`config.mk`:
```
export PLATFORM = asap7
export DESIGN_NAME = fifo_8x4_mux_out_flat
export DESIGN_NICKNAME = d
export VERILOG_FILES = /design/src/rtl/fifo_8x4_mux_out_if.sv /design/src/rtl/fifo_8x4_mux_out.sv /design/src/flat_wrapper.sv
export SDC_FILE = /design/constraint.sdc
export NUM_CORES = 1
export LEC_CHECK = 0
export CORE_AREA = 3 3 14.1 14.3
export CORNER = BC
export CTS_BUF_LIST = BUFx2_ASAP7_75t_R
export DETAILED_ROUTE_END_ITERATION = 7
export DIE_AREA = 0 0 17.1 17.3
export DONT_BUFFER_PORTS = 1
export PLACE_DENSITY = 0.51
export SLEW_MARGIN = 20
export SYNTH_ARGS = -nofsm -noshare
export SYNTH_HDL_FRONTEND = slang
export SYNTH_SLANG_ARGS = --single-unit
export TNS_END_PERCENT = 100
```
`constraint.sdc`:
```
# times in ps, capacitances in fF
create_clock -name clk -period 230 [get_ports clk]
set_clock_uncertainty 10 [all_clocks]
set_input_delay 23 -clock clk [delete_from_list [all_inputs] [get_ports clk]]
set_output_delay 23 -clock clk [all_outputs]
set_load 0.5 [all_outputs]
```
`src/rtl/fifo_8x4_mux_out_if.sv`:
```
// Bundle of the data, strobe and status signals between fifo_8x4_mux_out and its neighbours.
// The slave modport is the FIFO side. The master modport is the side that drives data and strobes.
interface fifo_8x4_mux_out_if #(
   parameter int DATA_WIDTH = 8
);
   // Handshake semantics:
   // - push is a write strobe; it is taken when the FIFO has room, or when it is full and pop is also high.
   // - pop is a read request; it is taken whenever the FIFO is non-empty.
   // - An accepted pop gives data_out with valid_out high on the following cycle.
   // - valid_out is a single-cycle pulse and has no ready.
   logic [DATA_WIDTH-1:0] data_in;
   logic                  push;
   logic                  pop;
   logic [DATA_WIDTH-1:0] data_out;
   logic                  valid_out;
   logic                  full;
   logic                  empty;
   logic                  almost_full;
   logic                  almost_empty;
   logic                  error;

   modport slave (
      input  data_in, push, pop,
      output data_out, valid_out, full, empty, almost_full, almost_empty, error
   );

   modport master (
      output data_in, push, pop,
      input  data_out, valid_out, full, empty, almost_full, almost_empty, error
   );
endinterface

```
`src/rtl/fifo_8x4_mux_out.sv`:
```
// Small synchronous FIFO behind the lane mux, with a registered pop port and status/overflow flags.
// When FIFO_ERR_STICKY_EN is defined, error latches until reset. Otherwise it pulses once per overflow.
module fifo_8x4_mux_out #(
   parameter int DATA_WIDTH = 8,
   parameter int DEPTH      = 4,
   parameter int AF_THRESH  = 3,
   parameter int AE_THRESH  = 1
) (
   input  logic                  clk,
   input  logic                  reset_L,
   fifo_8x4_mux_out_if.slave     bus
);
   localparam int AW = $clog2(DEPTH);
   localparam logic [AW:0] FULL_CNT = (AW+1)'(DEPTH);
   localparam logic [AW:0] AF_CNT   = (AW+1)'(AF_THRESH);
   localparam logic [AW:0] AE_CNT   = (AW+1)'(AE_THRESH);

   logic [DATA_WIDTH-1:0] mem [DEPTH];
   logic [AW-1:0]         wr_ptr;
   logic [AW-1:0]         rd_ptr;
   logic [AW:0]           count;
   logic [DATA_WIDTH-1:0] data_q;
   logic                  valid_q;
   logic                  error_q;

   logic is_full;
   logic is_empty;
   logic push_ok;
   logic pop_ok;
   logic overflow;

   assign is_full  = (count == FULL_CNT);
   assign is_empty = (count == '0);
   // A pop frees a slot in the same edge, so a full FIFO can still accept a push alongside a pop.
   assign pop_ok   = bus.pop && !is_empty;
   assign push_ok  = bus.push && (!is_full || bus.pop);
   assign overflow = bus.push && is_full && !bus.pop;

   // Storage has no reset; its contents are only read behind a valid count.
   always_ff @(posedge clk) begin
      if (push_ok) begin
         mem[wr_ptr] <= bus.data_in;
      end
   end

   always_ff @(posedge clk or negedge reset_L) begin
      if (!reset_L) begin
         wr_ptr  <= '0;
         rd_ptr  <= '0;
         count   <= '0;
         data_q  <= '0;
         valid_q <= 1'b0;
      end else begin
         valid_q <= pop_ok;
         if (pop_ok) begin
            data_q <= mem[rd_ptr];
            rd_ptr <= rd_ptr + 1'b1;
         end
         if (push_ok) begin
            wr_ptr <= wr_ptr + 1'b1;
         end
         case ({push_ok, pop_ok})
            2'b10:   count <= count + 1'b1;
            2'b01:   count <= count - 1'b1;
            default: count <= count;
         endcase
      end
   end

   always_ff @(posedge clk or negedge reset_L) begin
      if (!reset_L) begin
         error_q <= 1'b0;
      end else begin
`ifdef FIFO_ERR_STICKY_EN
         error_q <= error_q | overflow;
`else
         error_q <= overflow;
`endif
      end
   end

   assign bus.data_out     = data_q;
   assign bus.valid_out    = valid_q;
   assign bus.full         = is_full;
   assign bus.empty        = is_empty;
   assign bus.almost_full  = (count >= AF_CNT);
   assign bus.almost_empty = (count <= AE_CNT);
   assign bus.error        = error_q;
endmodule

```
`src/flat_wrapper.sv`:
```
// flat-port wrapper written by rule: the top's interface ports become plain ports
module fifo_8x4_mux_out_flat 
#(
   parameter int DATA_WIDTH = 8,
   parameter int DEPTH      = 4,
   parameter int AF_THRESH  = 3,
   parameter int AE_THRESH  = 1
)
  (clk, reset_L, bus_data_in, bus_push, bus_pop, bus_data_out, bus_valid_out, bus_full, bus_empty, bus_almost_full, bus_almost_empty, bus_error);
  fifo_8x4_mux_out_if #(.DATA_WIDTH(DATA_WIDTH)) bus_i ();
  input  logic clk;
  input  logic reset_L;
  input wire logic [$bits(bus_i.data_in)-1:0] bus_data_in;
  input wire logic [$bits(bus_i.push)-1:0] bus_push;
  input wire logic [$bits(bus_i.pop)-1:0] bus_pop;
  output wire logic [$bits(bus_i.data_out)-1:0] bus_data_out;
  output wire logic [$bits(bus_i.valid_out)-1:0] bus_valid_out;
  output wire logic [$bits(bus_i.full)-1:0] bus_full;
  output wire logic [$bits(bus_i.empty)-1:0] bus_empty;
  output wire logic [$bits(bus_i.almost_full)-1:0] bus_almost_full;
  output wire logic [$bits(bus_i.almost_empty)-1:0] bus_almost_empty;
  output wire logic [$bits(bus_i.error)-1:0] bus_error;
  assign bus_i.data_in = bus_data_in;
  assign bus_i.push = bus_push;
  assign bus_i.pop = bus_pop;
  assign bus_data_out = bus_i.data_out;
  assign bus_valid_out = bus_i.valid_out;
  assign bus_full = bus_i.full;
  assign bus_empty = bus_i.empty;
  assign bus_almost_full = bus_i.almost_full;
  assign bus_almost_empty = bus_i.almost_empty;
  assign bus_error = bus_i.error;
  fifo_8x4_mux_out #(.DATA_WIDTH(DATA_WIDTH), .DEPTH(DEPTH), .AF_THRESH(AF_THRESH), .AE_THRESH(AE_THRESH)) u_core (.clk(clk), .reset_L(reset_L), .bus(bus_i));
endmodule
```
==> impl_results.md, run 1 <==
- Status: completed
- M3 wire length: between 300 and 400 um
- Seq/Total Area, Yosys: a little under half
- DP HPWL: between 500 and 600 um
- Row cnt: 40
- Finished Cell Area: between 40 and 50 um^2
- DP Area: between 30 and 40 um^2
- Vias in the first global route: roughly 2100
- Worst endpoint required time: 266 ps
- Core Region: between 100 and 150 um^2
- Fin cells: 401
- Worst ir drop on vdd: roughly 9600 uV
- Slew at the pin closest to its max-slew limit: between 60 and 70 ps
- Commonest non-fill, non-tap cell in the layout: BUFx2
- Number of setup buffers added after CTS: 0
- Post-synthesis register bit count: approximately 50
- Clock buffer count from CTS: 5
- Rel. slew slack: about 80%
- Routed M2 length: 307 um
- DRC errors left: 0
- TritonCTS clock tree: done
- Antenna Cells: 0
- CP Capture Type: flip-flop
- Count of different cell masters after synthesis: 30
- Fmax: roughly 5000 MHz
- Reg-to-reg slack, setup: approximately 30 ps
- Critical Path AT: about 240 ps
- DR WL M4: about 54 um
- Later-pin clock latency in the skew report: 44 ps
- Final hold vios: 0
- # fillers: 594
- Boundary Pins: 26
- Starting Density: roughly 29%
- Clock tree buffer depth: 2
- Pleak: approximately 21 nW
- Root Driver: BUFx2
- GPL Wtd Cong: 0.519
- Final WL: a little over 700 um
- Total Routing Usage GR: between 2 and 3%
- CP max FO: 9
- Unrepaired setup endpoints after global routing: no
- Element type at the critical path start: flip-flop
- Number of DRC markers in iteration 0: 80
- Final setup fails: 0
- Proportion of layout cells with a drive suffix above 1: 34.0%
- Post-Syn Area: roughly 35 um^2
- Die Wd: ~17 um
- PwrDens: around 38000 nW/um^2
- Largest net degree at the start of global routing: 23
- Routed vias/inst: between 6 and 7
- Syn avg cell area: 0.132 um^2
- Buffers on Ports: 0
- Via count: about 2400
- Final Slew Violations: 0
- Die height: 17.3 um
- Post-DR wirelength/cell: around 1.8 um
- Ys Warns: 1
- Fin crit share: roughly 87%
- Dpl cells: approximately 350
- Max Cap Violations: 0
- Post-route ant nets: 0
- Fin crit period: between 150 and 200 ps
- Hold Crit Class: in -> reg
- DR pass1 iterations: 3
- TNS Setup: 0 ps
- Most frequent cells in the layout: BUFx2, INVx1, DFFHQNx1
- Crit Path Class: reg -> reg
- Reg clk slew, reported paths: 36 ps
- Htree depth: 2
- Die area: slightly below 300 um^2
- Layout area overhead: 17.4%
- First-pass GRT wire length: between 1000 and 1500 um
- Cells after Synth: about 260
- Total Nets Final: roughly 330
- Grt total ovfl: 0
- CTS sink cnt: slightly below 50
-- per-layer routing --
metal	vias up	track usage [%]	part of all wire [%]
M6	0	0	0
M3	86	5.49	47
M7	-	0	0
M5	0	1.05	3.1
M2	1336	6.42	43
M1	967	-	-
M4	20	1.07	7.5
-- synth_stat cells --
| cell | instances | area share [%] |
|---|---|---|
| OA211x2 | 17 | 5.7 |
| NAND2x1 | 19 | 4.8 |
| AND3x1 | 16 | 4.0 |
| BUFx12f | 1 | 0.76 |
| AO21x2 | 4 | 1.2 |
| BUFx2 | 9 | 1.9 |
| XOR2x2 | 2 | 0.92 |
| NOR2x1 | 1 | 0.25 |
| INVx2 | 1 | 0.17 |
| DFFASRHQNx1 | 17 | 19 |
| TIEHIx1 | 1 | 0.13 |
| INVx4 | 1 | 0.25 |
| AO21x1 | 24 | 6.1 |
| NAND3x1 | 1 | 0.46 |
| AND4x1 | 1 | 0.29 |
| INVx3 | 1 | 0.21 |
| AO221x1 | 1 | 0.42 |
| AND2x2 | 3 | 0.76 |
| BUFx4f | 1 | 0.34 |
| OR3x1 | 19 | 4.8 |
| AOI21x1 | 16 | 5.4 |
| OAI21x1 | 3 | 1.0 |
| BUFx3 | 2 | 0.50 |
| BUFx6f | 3 | 1.3 |
| XNOR2x2 | 3 | 1.4 |
| INVx1 | 42 | 5.3 |
| OA21x2 | 17 | 5.0 |
| DFFHQNx1 | 32 | 27 |
| OR4x1 | 3 | 0.88 |
| NOR2x2 | 1 | 0.42 |
-- power by group --
group	internal, mW	total [mW]	switching, mW
clock	0.0388	0.152	0.113
sequential	0.585	0.684	0.0991
combinational	0.389	0.717	0.328
-- flip-flops by register name (all words and copies together) (netlist names) --
name	flops
u_core.count	3
u_core.bus.data_out	8
u_core.bus.valid_out	1
u_core.wr_ptr	2
u_core.bus.error	1
u_core.mem	32
u_core.rd_ptr	2
-- critical path, cell delays in order (launching register included) --
cell	delay, ps
DFFASRHQNx1	53
INVx3	10
OR4x1	43
BUFx3	28
AND2x2	26
AO21x1	17
BUFx2	13
-- cell type report --
cell class / count / area, um^2 / area share [%]
inverter: 45 / 2.06 / 5.04
tie: 17 / 0.744 / 1.82
clock buffer: 5 / 0.365 / 0.894
timing repair buffer: 51 / 3.85 / 9.45
clock inverter: 3 / 0.452 / 1.11
sequential: 49 / 15.8 / 38.7
tap: 80 / 2.33 / 5.72
multi-input combinational: 151 / 15.2 / 37.2
-- path summary, 6_finish.rpt --
kind                                        from                to  cells after the start
worst min register to register  u_core.mem[3][0]  u_core.mem[3][0]                      2
worst max register to register   u_core.count[1]  u_core.mem[2][3]                      6
worst max-delay path             u_core.count[1]  u_core.mem[2][3]                      6
worst min-delay path                    bus_push  u_core.mem[1][7]                      3
max in group asynchronous                reset_L   u_core.count[2]                      4
min in group asynchronous                reset_L  u_core.rd_ptr[0]                      4
-- logic make-up after synthesis --
| group | count (synthesis) | share of synthesized area, % |
|---|---|---|
| xor+xnor | 5 | 2.31 |
| other cells | 1 | 0.126 |
| compound gates | 82 | 24.7 |
| flops | 49 | 45.5 |
| simple gates | 64 | 16.7 |
| buf+inv | 61 | 10.7 |
-- repair_timing --
| item | 4_1_cts | 5_1_grt |
|---|---|---|
| endpoints found under the hold margin | 57 | 1 |
| hold buffers | 41 | 1 |
| resized for setup | 0 | 0 |
-- metrics by stage --
stage | hold slack (ps) | power (mW) | setup slack (ps) | util [%]
final | 2.00 | 1.55 | 30.2 | 34.1
after global routing | 0.139 | 1.62 | 24.8 | 34.1
after CTS | 0.637 | 1.57 | 31.0 | 34.0
after detailed placement | -3.26 | 1.37 | 35.9 | 30.8
after global placement | -3.22 | 1.37 | 34.6 | 30.8
after floorplan | -3.90 | 1.31 | 54.3 | -
Power figures use the tool's default switching activity.
==> inputs of run 2 (changes only) <==
--- a/config.mk
+++ b/config.mk
@@ -5,11 +5,11 @@
 export SDC_FILE = /design/constraint.sdc
 export NUM_CORES = 1
 export LEC_CHECK = 0
-export CORE_AREA = 3 3 14.1 14.3
+export CORE_AREA = 1 1 12.1 12.3
 export CORNER = BC
 export CTS_BUF_LIST = BUFx2_ASAP7_75t_R
 export DETAILED_ROUTE_END_ITERATION = 7
-export DIE_AREA = 0 0 17.1 17.3
+export DIE_AREA = 0 0 13.1 13.3
 export DONT_BUFFER_PORTS = 1
 export PLACE_DENSITY = 0.51
 export SLEW_MARGIN = 20
==> impl_results.md, run 2 (synthesis results as in run 1) <==
- Via count: 2339 (-2.9%)
- Top Usage Layer GRT: M2
- Hold Crit Class: in -> reg
- Hold-fix buffers, CTS: 41 (unchanged)
- Core Region: 123 um^2 (+2.5%)
- Crit Path Class: reg -> reg
- Pleak: 20.9 nW (+0.18%)
- Starting Density: 28.3% (-0.71 points)
- Fin crit period: 200 ps (-0.207 ps)
- Slew at the pin closest to its max-slew limit: 62.2 ps (-0.572 ps)
- Die Wd: 13.1 um (-23%)
- Number of setup buffers added after CTS: 0 (unchanged)
- Vias in the first global route: 2156 (+2.4%)
- CP Capture Type: flip-flop
- Layout area overhead: 17.1%
- CP max FO: 13 (+4)
- Final WL: 659 um (-8.3%)
- Fmax: 5010 MHz (+0.10%)
- Worst endpoint required time: 257 ps (-9 ps)
- GPL Wtd Cong: 0.527 (+1.6%)
- Final setup fails: 0 (unchanged)
- Proportion of layout cells with a drive suffix above 1: 34.0% (unchanged)
- Antenna Cells: 0 (unchanged)
- # fillers: 609 (+2.5%)
- TNS Setup: 0 ps (unchanged)
- Hold_ws: 1.03 ps (-0.967 ps)
- Die area: 174 um^2 (-41%)
- GR Layer Usage M4: 1.38% (+0.31 points)
- Buffers on Ports: 0 (unchanged)
- Final Slew Violations: 0 (unchanged)
- Unrepaired setup endpoints after global routing: no
- Row cnt: 41 (+2.5%)
- Biggest register: u_core.mem
- Worst slack, placed: 36.2 ps (+0.312 ps)
- Clock buffer count from CTS: 5 (unchanged)
- Routed vias/inst: 5.80 (-3.4%)
- Total Nets Final: 332 (unchanged)
- Routed M2 length: 293 um (-4.6%)
- Number of DRC markers in iteration 0: 67 (-16%)
- M3 wire length: 299 um (-11%)
- DP HPWL: 486 um (-9.6%)
- DRC errors left: 0 (unchanged)
- Final hold vios: 0 (unchanged)
- Post-DR wirelength/cell: 1.64 um (-8.8%)
- Element type at the critical path start: flip-flop
- CTS sink cnt: 49 (unchanged)
- Worst ir drop on vdd: 11500 uV (+20%)
- Commonest non-fill, non-tap cell in the layout: BUFx2
- Multi-input gate area: 15.2 um^2 (unchanged)
- GR Layer Usage M3: 8.39% (+2.9 points)
- PwrDens: 38300 nW/um^2 (+0.49%)
- Status: completed
- Critical Path AT: 227 ps (-9 ps)
- Post-CTS Resized: 0 (unchanged)
- Fin crit share: 86.8% (-0.090 points)
- Most frequent cells in the layout: BUFx2, INVx1, DFFHQNx1
- Max Cap Violations: 0 (unchanged)
- Total Routing Usage GR: 4.72% (+1.8 points)
- Boundary Pins: 26 (unchanged)
- Later-pin clock latency in the skew report: 44 ps (about the same)
- Root Driver: BUFx2
- Post-route ant nets: 0 (unchanged)
- M2 global-route usage: 12.0% (+5.6 points)
- TritonCTS clock tree: done
- First-pass GRT wire length: 1060 um (-3.9%)
- DR WL M4: 45 um (-17%)
- Reg clk slew, reported paths: 36 ps (about the same)
- Grt total ovfl: 0 (unchanged)
- Die height: 13.3 um (-23%)
- Max FFs per register: 32 (unchanged)
- DR pass1 iterations: 2 (-1)
- Clock tree buffer depth: 2 (unchanged)
- Htree depth: 2 (unchanged)
- Largest net degree at the start of global routing: 23 (unchanged)
- Register area: 15.8 um^2 (unchanged)
- Rel. slew slack: 80.6% (+0.18 points)
- Final WS setup: 30.4 ps (+0.207 ps)
run 2: cell types whose count changed in the layout (fill, tap and decap cells not counted), sizes merged:
cell,change
CKINVDC,-1
INV,+1
run 2: critical path, stage by stage (launching register included):
cell	delay, ps
DFFASRHQNx1	55
INVx4	10
OR4x1	44
BUFx3	34
AOI21x1	11
AO21x1	13
BUFx2	13
run 2: layout make-up:
type,count,share of cell area [%]
Clock buffer,5,0.897
Clock inverter,3,0.682
Inverter,45,5.06
Multi-Input combinational cell,151,37.4
Sequential cell,49,38.8
Tap cell,82,5.88
Tie cell,17,1.83
Timing Repair Buffer,51,9.47
run 2: stage by stage:
stage	cell area (um^2)	power (mW)	cells	utilization (%)
after floorplan	35.4	1.31	278	-
after global placement	36.9	1.37	353	30.1
after detailed placement	36.9	1.37	353	30.1
after CTS	40.6	1.57	402	33.1
after global routing	40.6	1.62	403	33.2
final	40.6	1.56	403	33.2
run 2: layer usage:
layer	up-vias	part of all wire (%)
M7	-	0
M6	0	0
M5	0	3.2
M4	20	6.8
M3	85	45
M2	1267	44
M1	967	-
run 2: path summary, 6_finish.rpt:
kind / from / end / slack, ps / depth (start not counted)
max: u_core.count[0] / u_core.mem[2][7] / 30 / 6
min: bus_push / u_core.mem[2][4] / 1 / 3
max reg2reg: u_core.count[0] / u_core.mem[2][7] / 30 / 6
min reg2reg: u_core.mem[3][2] / u_core.mem[3][2] / 37 / 2
max in group asynchronous: reset_L / u_core.count[2] / 187 / 4
min in group asynchronous: reset_L / u_core.bus.data_out[3] / 4 / 4
run 2: where the power goes:
| group | switching, mW | internal [mW] | leakage (nW) |
|---|---|---|---|
| combinational | 0.327 | 0.390 | 13.6 |
| clock | 0.116 | 0.0408 | 0.429 |
| sequential | 0.0974 | 0.585 | 6.89 |
